File: src/rtl/if_id_skid_reg_pkg.sv
// Shared IF/ID definitions: default widths, bubble encoding and stall-counter width.
package if_id_defs;

  localparam int unsigned ADDR_W_DEF    = 32;
  localparam int unsigned INSTR_W_DEF   = 32;
  localparam int unsigned STALL_CNT_W   = 16;
  localparam logic [31:0] NOP_INSTR_DEF = 32'h0000_0000;

  // Saturating increment for the stall performance counter.
  function automatic logic [STALL_CNT_W-1:0] sat_inc(input logic [STALL_CNT_W-1:0] v);
    if (v == {STALL_CNT_W{1'b1}}) return v;
    return v + STALL_CNT_W'(1);
  endfunction

endpackage

File: src/rtl/if_id_skid.sv
// One-entry skid buffer holding a fetched (npc, instr) pair while the IF/ID stage is held.
module if_id_skid #(
  parameter int unsigned ADDR_W  = 32,
  parameter int unsigned INSTR_W = 32
) (
  input  logic               clk,
  input  logic               rst,
  input  logic               wr_en,
  input  logic               rd_en,
  input  logic               clr,
  input  logic [ADDR_W-1:0]  wr_npc,
  input  logic [INSTR_W-1:0] wr_instr,
  output logic               full,
  output logic [ADDR_W-1:0]  rd_npc,
  output logic [INSTR_W-1:0] rd_instr
);

  // Valid flag: clear wins over write, write wins over read.
  always_ff @(posedge clk or posedge rst) begin
    if (rst) begin
      full <= 1'b0;
    end else if (clr) begin
      full <= 1'b0;
    end else if (wr_en) begin
      full <= 1'b1;
    end else if (rd_en) begin
      full <= 1'b0;
    end
  end

  always_ff @(posedge clk or posedge rst) begin
    if (rst) begin
      rd_npc   <= '0;
      rd_instr <= '0;
    end else if (wr_en && !clr) begin
      rd_npc   <= wr_npc;
      rd_instr <= wr_instr;
    end
  end

endmodule

File: src/rtl/if_id_skid_reg.sv
// IF/ID pipeline register with stall, flush and a one-entry skid buffer.
// Optional stall performance counter enabled by defining IF_ID_PERF_EN.
module if_id_skid_reg
  import if_id_defs::*;
#(
  parameter int unsigned          ADDR_W    = ADDR_W_DEF,
  parameter int unsigned          INSTR_W   = INSTR_W_DEF,
  parameter logic [INSTR_W-1:0]   NOP_INSTR = INSTR_W'(NOP_INSTR_DEF)
) (
  input  logic               clk,
  input  logic               rst,
  input  logic               instruction_hit,
  input  logic               data_hit,
  input  logic               hazard_stall,
  input  logic               flush,
  input  logic               in_valid,
  input  logic [ADDR_W-1:0]  npc,
  input  logic [INSTR_W-1:0] instr,
  output logic               in_ready,
`ifdef IF_ID_PERF_EN
  output logic [STALL_CNT_W-1:0] stall_cycles,
`endif
  output logic               out_valid,
  output logic [ADDR_W-1:0]  npcout,
  output logic [INSTR_W-1:0] instrout
);

  logic               skid_full;
  logic [ADDR_W-1:0]  skid_npc;
  logic [INSTR_W-1:0] skid_instr;
  logic               accept_c;
  logic               hold_c;
  logic               skid_wr_c;
  logic               skid_rd_c;

  // in_ready comes straight off the skid flop so fetch sees no input-to-output path.
  assign in_ready  = ~skid_full;
  assign accept_c  = in_valid & instruction_hit & ~skid_full;
  assign hold_c    = ~data_hit | hazard_stall;
  assign skid_wr_c = ~flush & hold_c & accept_c;
  assign skid_rd_c = ~flush & ~hold_c & skid_full;

  if_id_skid #(
    .ADDR_W  (ADDR_W),
    .INSTR_W (INSTR_W)
  ) u_skid (
    .clk      (clk),
    .rst      (rst),
    .wr_en    (skid_wr_c),
    .rd_en    (skid_rd_c),
    .clr      (flush),
    .wr_npc   (npc),
    .wr_instr (instr),
    .full     (skid_full),
    .rd_npc   (skid_npc),
    .rd_instr (skid_instr)
  );

  // Output registers: flush > hold > drain skid > accept > bubble.
  always_ff @(posedge clk or posedge rst) begin
    if (rst) begin
      out_valid <= 1'b0;
      npcout    <= '0;
      instrout  <= NOP_INSTR;
    end else if (flush) begin
      out_valid <= 1'b0;
      npcout    <= '0;
      instrout  <= NOP_INSTR;
    end else if (hold_c) begin
      out_valid <= out_valid;
    end else if (skid_full) begin
      out_valid <= 1'b1;
      npcout    <= skid_npc;
      instrout  <= skid_instr;
    end else if (accept_c) begin
      out_valid <= 1'b1;
      npcout    <= npc;
      instrout  <= instr;
    end else begin
      out_valid <= 1'b0;
      instrout  <= NOP_INSTR;
    end
  end

`ifdef IF_ID_PERF_EN
  // Counts edges where a real instruction sits frozen in decode.
  always_ff @(posedge clk or posedge rst) begin
    if (rst) begin
      stall_cycles <= '0;
    end else if (hold_c && out_valid) begin
      stall_cycles <= sat_inc(stall_cycles);
    end
  end
`endif

endmodule

File: config.mk
export PLATFORM = ihp-sg13g2
export DESIGN_NAME = if_id_skid_reg
export DESIGN_NICKNAME = d
export VERILOG_FILES = /design/src/rtl/if_id_skid_reg_pkg.sv /design/src/rtl/if_id_skid.sv /design/src/rtl/if_id_skid_reg.sv
export SDC_FILE = /design/constraint.sdc
export NUM_CORES = 1
export LEC_CHECK = 0
export BUFFER_PORTS_ARGS = -buffer_cell sg13g2_buf_4
export CELL_PAD_IN_SITES_DETAIL_PLACEMENT = 0
export CELL_PAD_IN_SITES_GLOBAL_PLACEMENT = 1
export CORE_MARGIN = 22
export CORE_UTILIZATION = 45
export DETAILED_ROUTE_END_ITERATION = 10
export PLACE_DENSITY_LB_ADDON = 0.1
export SETUP_SLACK_MARGIN = 0.2
export SLEW_MARGIN = 20
export SYNTH_ARGS = -nofsm -noshare
export SYNTH_HDL_FRONTEND = slang
export SYNTH_SLANG_ARGS = --single-unit
File: constraint.sdc
create_clock -name clk -period 3.4 [get_ports clk]
set_input_delay 0.34 -clock clk [delete_from_list [all_inputs] [get_ports clk]]
set_output_delay 0.34 -clock clk [all_outputs]
set_load 0.02 [all_outputs]
* Word level (Yosys, flattened, before mapping)
Index checks and enable logic that the tools add are counted.
Word-level totals: bits of input ports 71, register bits 130, logic and storage cells 38, output and inout bits 66
Cells by class: reduce and logical (&&, ||, !) cells 5, eq/ne operators 1, mux-type cells 15, bitwise operators 11
Operator list (count):
- 32-bit two-way mux | 8
- 1-bit two-way mux | 7
- 1-bit bitwise AND | 6
- 3-bit nonzero test | 2
- 1-bit NOT | 4
- 2-bit != test, second input constant | 1
- 2-bit AND reduction | 1
- 1-bit logical AND | 1
- 1-bit logical NOT | 1
- 1-bit bitwise OR | 1

* Longest topological paths before layout
Gate-level depths: netlist of run 1.
word-level depth 8, gate-level depth with buffers 7, mapped depth without buffers 3

* Hierarchy
A second synthesis of run 1 with hierarchy kept.
Second synthesis, totals: cell total of the unflattened synthesis 521, area total of the unflattened synthesis 11289.8 sq um
By module, submodules not included:
- if_id_skid_reg | seq. area each 3184.3 sq um, area each 6606.8 sq um, instances 1, cells an instance 380
- if_id_skid | seq. area each 3184.3 sq um, area each 4683.0 sq um, instances 1, cells an instance 141

* Worst setup path after synthesis of run 1
OpenSTA, ideal clock, no wires.
path type input -> register, from input port flush, to register u_skid.rd_instr[10], data required time 3278 ps, arrival time 956 ps, library setup time 122 ps, cell stages on the path 5, setup slack 2323 ps, buffers on the path 3, path through buf_4 > nor4_2 > buf_8 > buf_16 > mux2_1
Between the ends: word-level cells in the longest chain between the ends 4, elaborated cells on any way between the ends 5, classes of those cells bitwise (3); reduce/logical (2)
Ends and longest elaborated chain:
- start: declaration | line if_id_skid_reg.sv:15 | input logic flush,
- 1-bit NOT | line if_id_skid_reg.sv:40 | assign skid_wr_c = ~flush & hold_c & accept_c;
- 1-bit bitwise AND (2 in series) | line if_id_skid_reg.sv:40
- 1-bit logical AND (*) | line if_id_skid.sv:35 | end else if (wr_en && !clr) begin
- end signal: assignment | line if_id_skid.sv:37 | rd_instr <= wr_instr;
- end: declaration | line if_id_skid.sv:15 | output logic [INSTR_W-1:0] rd_instr
Every way passes the cells marked *; elsewhere a longest branch is shown, timed or not. A chain may end at the register's enable or synchronous reset.

* Worst setup path in the final report of run 1
from register u_skid.full, to output port in_ready
Between the ends: word-level cells in the longest chain between the ends 1
Ends and longest elaborated chain:
- start: declaration | line if_id_skid.sv:13 | output logic full,
- start signal: assignment | line if_id_skid.sv:21 | full <= 1'b0;
- start signal: assignment | line if_id_skid.sv:23 | full <= 1'b0;
- start signal: assignment | line if_id_skid.sv:25 | full <= 1'b1;
- 1-bit NOT | line if_id_skid_reg.sv:37 | assign in_ready = ~skid_full;
- end: declaration | line if_id_skid_reg.sv:19 | output logic in_ready,
Every way passes these cells.

==> run metrics, run 1 <==
status finished with violations; failing checks max-fanout violations; PortBufs 136; top post-synthesis cells by area dfrbpq_1 (56%), mux2_1 (10%), o21ai_1 (7.7%); worst min-delay path class in -> reg; Core ar. 24500 um2; Psw 778 uW; max-slew violation count 0; DP HPWL 18300 um; Int Power 3.91 mW; Fill cells 1280; Fin Setup TNS 0 ns; Worst EP arrival 1.30 ns; tap cell count 0; DRC Markers 0; Setup Buffers After CTS 0; clock skew 0.00465 ns; Design Area, Final 14600 um2; antenna viol nets, final 0; Mapped Cells 547; RePlAce Congestion 0.549; gr usage total 0.0782; period utilization 0.481; Fmax achieved 611 MHz; row count 41; Final Critical Period 1.64 ns; Num CTS Buffers 49; Worst-Margin Slew 0.469 ns; Max Root-Sink Buffers 3; Post-DP Area 13100 um2; Clock Power Share 0.416; Root Buffer buf_8; DRT iter0 DRCs 186; Leak Pwr 737 nW; Post-CTS Hold Fix Bufs 0; RSZ-0062 raised after global routing no; total power 4.69 mW; Switching Share 0.166; Final Hold Fails 0; Post-Syn Nets 618; pins over their fanout limit 1; area share of the largest cell type after synthesis 0.564; number of global-route vias before repair 5332; crit path kind reg -> out; Max VDD drop 0.00345 V; num ports 137; largest net degree at the start of global routing 17; starting density of the core 0.461; CTS tree built; post-CTS sizing 0; Die Width 202 um; vias per cell 6.03; DRT Pass-1 Iters 4; clock latency on the worst-skew pair 0.37 ns; Final Net Count 839; startpoint types flip-flop; CP Max Fanout 8; PD cells 322 nW/um2; routed length per instance 30.7 um; fraction of the yosys area taken by sequential cells 0.564; synthesized area 11300 um2; CP Capture Type output pin; first-pass GRT wire length 36800 um; Max-slew headroom 0.813; Final Util 0.595; Syn. warnings 1; share of layout cells above drive strength 1 0.247; clk slew on worst S/H paths 0.02 ns; die footprint 40900 um2; clk sink count 130; GRT overflow 0; Synth area leader dfrbpq_1; Ant. Diodes 0; count of cell types in the netlist 22; max-cap viol count 0; vias after detailed routing 4633; WP data required 3.06 ns; Layout area overhead 29.1%; sequential fraction of design power 0.508; synthesized flop and latch total 130; H-Tree Depth 5; Logic pwr share 0.076; final setup fails 0; antenna violations before repair 0; drt total wl 23600 um; syn avg cell area 20.6 um2; Chip Height 202 um
-- flip-flops by register name, indices dropped and copies added, names as in the netlist --
| register | cells |
|---|---|
| npcout | 32 |
| u_skid.rd_instr | 32 |
| u_skid.rd_npc | 32 |
| out_valid | 1 |
| u_skid.full | 1 |
| instrout | 32 |
-- power groups by stage --
stage | clock network, mW | logic, mW | registers [mW]
3_3_place_gp | 0 | 0.349 | 2.40
5_1_grt | 2.05 | 0.390 | 2.40
6_report | 1.95 | 0.355 | 2.38
2_1_floorplan | 0 | 0.230 | 2.40
4_1_cts | 1.97 | 0.360 | 2.39
3_5_place_dp | 0 | 0.360 | 2.40
-- stage by stage --
stage / hold slack, ns / std cells / worst slack [ns]
final: 0.168 / 768 / 1.76
after global routing: 0.140 / 768 / 1.62
after global placement: 0.292 / 717 / 1.58
after floorplan: 0.298 / 547 / 0.630
after detailed placement: 0.294 / 717 / 1.54
after CTS: 0.146 / 768 / 1.73
-- path summary, 6_finish.rpt --
path | startpoint | endpoint | slack [ns] | cells after the start
setup / recovery | u_skid.full | in_ready | 1.76 | 5
hold / removal | instr[16] | u_skid.rd_instr[16] | 0.17 | 2
setup reg to reg | u_skid.full | instrout[20] | 1.79 | 9
hold reg to reg | instrout[31] | instrout[31] | 0.30 | 2
max in group asynchronous | rst | u_skid.rd_instr[1] | 2.16 | 6
min in group asynchronous | rst | instrout[9] | 0.33 | 2
-- cells in the final DEF (no fill, tap or decap) --
master      n
buf_4     136
dfrbpq_1  130
o21ai_1    96
buf_1      85
mux2_1     64
nor2b_1    64
and2_1     33
nand3b_1   33
buf_8      33
a22oi_1    32
a21oi_1    32
buf_16     16
inv_1       3
nand2_1     2
nand2b_1    2
nor2b_2     1
nor4_2      1
a21oi_2     1
or3_1       1
inv_2       1
nor3_1      1
buf_2       1
-- layout make-up --
| class | instances | area, um2 | share of cell area |
|---|---|---|---|
| Clock inverter | 2 | 10.9 | 0.000747 |
| Inverter | 2 | 12.7 | 0.000872 |
| Multi-Input combinational cell | 363 | 4070 | 0.280 |
| Clock buffer | 49 | 1500 | 0.103 |
| Sequential cell | 130 | 6370 | 0.437 |
| Timing Repair Buffer | 222 | 2600 | 0.178 |
-- kinds of logic after synthesis --
| group | count (synthesis) | share of synthesized area |
|---|---|---|
| flip-flops | 130 | 0.564 |
| buffers and inverters | 54 | 0.0746 |
| multiplexers | 64 | 0.103 |
| AO/OA/AOI/OAI | 161 | 0.135 |
| AND/OR/NAND/NOR | 138 | 0.123 |
-- synthesized netlist by cell type --
cell and instances:
a21oi_1 32, a21oi_2 1, a22oi_1 32, and2_1 33, buf_1 19, buf_16 9, buf_2 17, buf_4 4
buf_8 3, dfrbpq_1 130, inv_1 1, inv_2 1, mux2_1 64, nand2_1 2, nand2b_1 2, nand3b_1 33
nor2b_1 64, nor2b_2 1, nor3_1 1, nor4_2 1, o21ai_1 96, or3_1 1
-- worst max-delay path: stages, from the launching register on --
cell	delay, ns
dfrbpq_1	0.19
buf_1	0.17
buf_1	0.20
inv_2	0.09
buf_1	0.16
buf_4	0.12
-- per-layer routing --
| metal | routed length (um) | global-route usage |
|---|---|---|
| Metal5 | 0 | 0 |
| Metal4 | 198 | 0 |
| Metal3 | 11000 | 0.132 |
| Metal2 | 12400 | 0.186 |
Power figures use the tool's default switching activity.
==> inputs of run 2 (changes only) <==
Clock period 3.4 ns to 1.6 ns, I/O delays scaled along.
==> run metrics, run 2 (synthesis results as in run 1) <==
clock skew 0.00483 ns (+0.000181 ns); Final Util 0.642 (+0.0469); Fill cells 1197 (-6.5%); vias per cell 5.81 (-3.8%); antenna viol nets, final 0 (unchanged); routed wire length on Metal4 242 um (+22%); drt total wl 23900 um (+1.5%); slowest CP cell dfrbpq_1; Final Net Count 913 (+8.8%); Chip Height 202 um (unchanged); startpoint types flip-flop; CTS tree built; vias after detailed routing 4888 (+5.5%); WP data required 1.44 ns (-1.62 ns); DRT Pass-1 Iters 4 (unchanged); Seq. cell area 6370 um2 (unchanged); pins over their fanout limit 1 (unchanged); share of layout cells above drive strength 1 0.233 (-0.0146); worst-path cell chain inv_2 -> buf_1 -> buf_2 -> buf_4; PD cells 640 nW/um2 (+99%); RePlAce Congestion 0.544 (-0.77%); RSZ-0062 raised after global routing no; failing checks max-fanout violations; CP Capture Type output pin; leading cell type in the layout, fill and taps excluded buf_4; CP Max Fanout 7 (-1); worst reg2reg path endpoint u_skid.rd_instr[9]; largest net degree at the start of global routing 17 (unchanged); first-pass GRT wire length 37400 um (+1.6%); Max Root-Sink Buffers 3 (unchanged); num ports 137 (unchanged); antenna violations before repair 0 (unchanged); clock latency on the worst-skew pair 0.37 ns (about the same); Hold Crit Depth 4 (+2); max-cap viol count 0 (unchanged); DRT iter0 DRCs 169 (-9.1%); origin of the critical flop-to-flop path u_skid.full; reg-to-reg setup timing slack 0.36 ns (-1.43 ns); max-slew violation count 0 (unchanged); Fin Setup TNS 0 ns (unchanged); tap cell count 0 (unchanged); DRC Markers 0 (unchanged); Ant. Diodes 0 (unchanged); Metal3 routed WL 11100 um (+1.0%); worst min-delay path class in -> reg; routed length per instance 28.4 um (-7.4%); final setup fails 0 (unchanged); Setup Buffers After CTS 0 (unchanged); Routed Metal2 length 12600 um (+1.6%); row count 41 (unchanged); clk slew on worst S/H paths 0.02 ns (about the same); worst hold path endpoint npcout[7]; status finished with violations; die footprint 40900 um2 (unchanged); clk sink count 130 (unchanged); area taken by multi-input logic gates 4070 um2 (unchanged); Die Width 202 um (unchanged); reg2reg path depth 4 (-5); Leak Pwr 690 nW (-6.3%); Max-slew headroom 0.891 (+0.0786); Root Buffer buf_8; GRT overflow 0 (unchanged); worst hold path startpoint flush; DP HPWL 18400 um (+0.30%); most frequent cells in the layout buf_4 (136), dfrbpq_1 (130), o21ai_1 (96), buf_1 (90); Final Hold Fails 0 (unchanged); Final Critical Period 1.26 ns; crit path kind reg -> out; Layout area overhead 39.3%; Num CTS Buffers 49 (unchanged); starting density of the core 0.461 (unchanged); Worst EP arrival 1.10 ns (-0.20 ns); Worst-Margin Slew 0.272 ns (-0.197 ns); period utilization 0.790; Max VDD drop 0.00686 V (+99%); gr usage total 0.0792 (+0.000986); H-Tree Depth 5 (unchanged); PortBufs 136 (unchanged); max incr delay on CP 0.24 ns (+0.04 ns); Fmax achieved 791 MHz; Core ar. 24500 um2 (unchanged); number of global-route vias before repair 5428 (+1.8%)
## run 2: final cells by class
class / instances / area share
multi-input combinational: 363 / 0.259
sequential: 130 / 0.405
inverter: 2 / 0.00115
clock buffer: 49 / 0.0957
timing repair buffer: 296 / 0.238
clock inverter: 2 / 0.000693
## run 2: metrics by stage
step	total power, mW	hold WS [ns]	instance area, um2	setup slack (ns)	cells
floorplan	5.57	0.289	11300	0.667	547
global placement	5.84	0.290	13200	0.342	727
detailed placement	5.86	0.292	13200	0.306	727
CTS	10.1	0.0277	15700	0.266	842
global route	10.3	0.0418	15700	0.223	842
finish	10.1	0.0509	15700	0.336	842
## run 2: layer usage
metal	up-vias	global-route usage	part of all wire
Metal3	37	0.132	0.46
Metal1	2619	-	-
Metal2	2232	0.191	0.53
Metal4	0	0	0.010
Metal5	-	0	0
## run 2: worst max path at each step
stage,start,endpoint,slack [ns],cells past startpoint
after CTS,u_skid.full,in_ready,0.27,4
after global placement,data_hit,u_skid.rd_instr[3],0.34,6
after floorplan,rst,instrout[0],0.67,1
after global routing,u_skid.full,in_ready,0.22,4
final,u_skid.full,in_ready,0.34,4
after detailed placement,data_hit,u_skid.rd_instr[5],0.31,6
## run 2: critical path, delay by kind of cell, from the launching register on
family,cells,cell delay [ns]
buffers and inverters,4,0.51
DFF,1,0.24
## run 2: power by group
group | switching, mW | total, mW | internal (mW)
registers | 0.140 | 5.07 | 4.93
clock network | 1.17 | 4.13 | 2.96
logic | 0.342 | 0.857 | 0.515
## run 2: repair_timing
| action | CTS | global route |
|---|---|---|
| resized for setup | 0 | 1 |
| endpoints found under the hold margin | 68 | 0 |
| hold buffers | 64 | 0 |
| setup endpoints to repair | 0 | 1 |
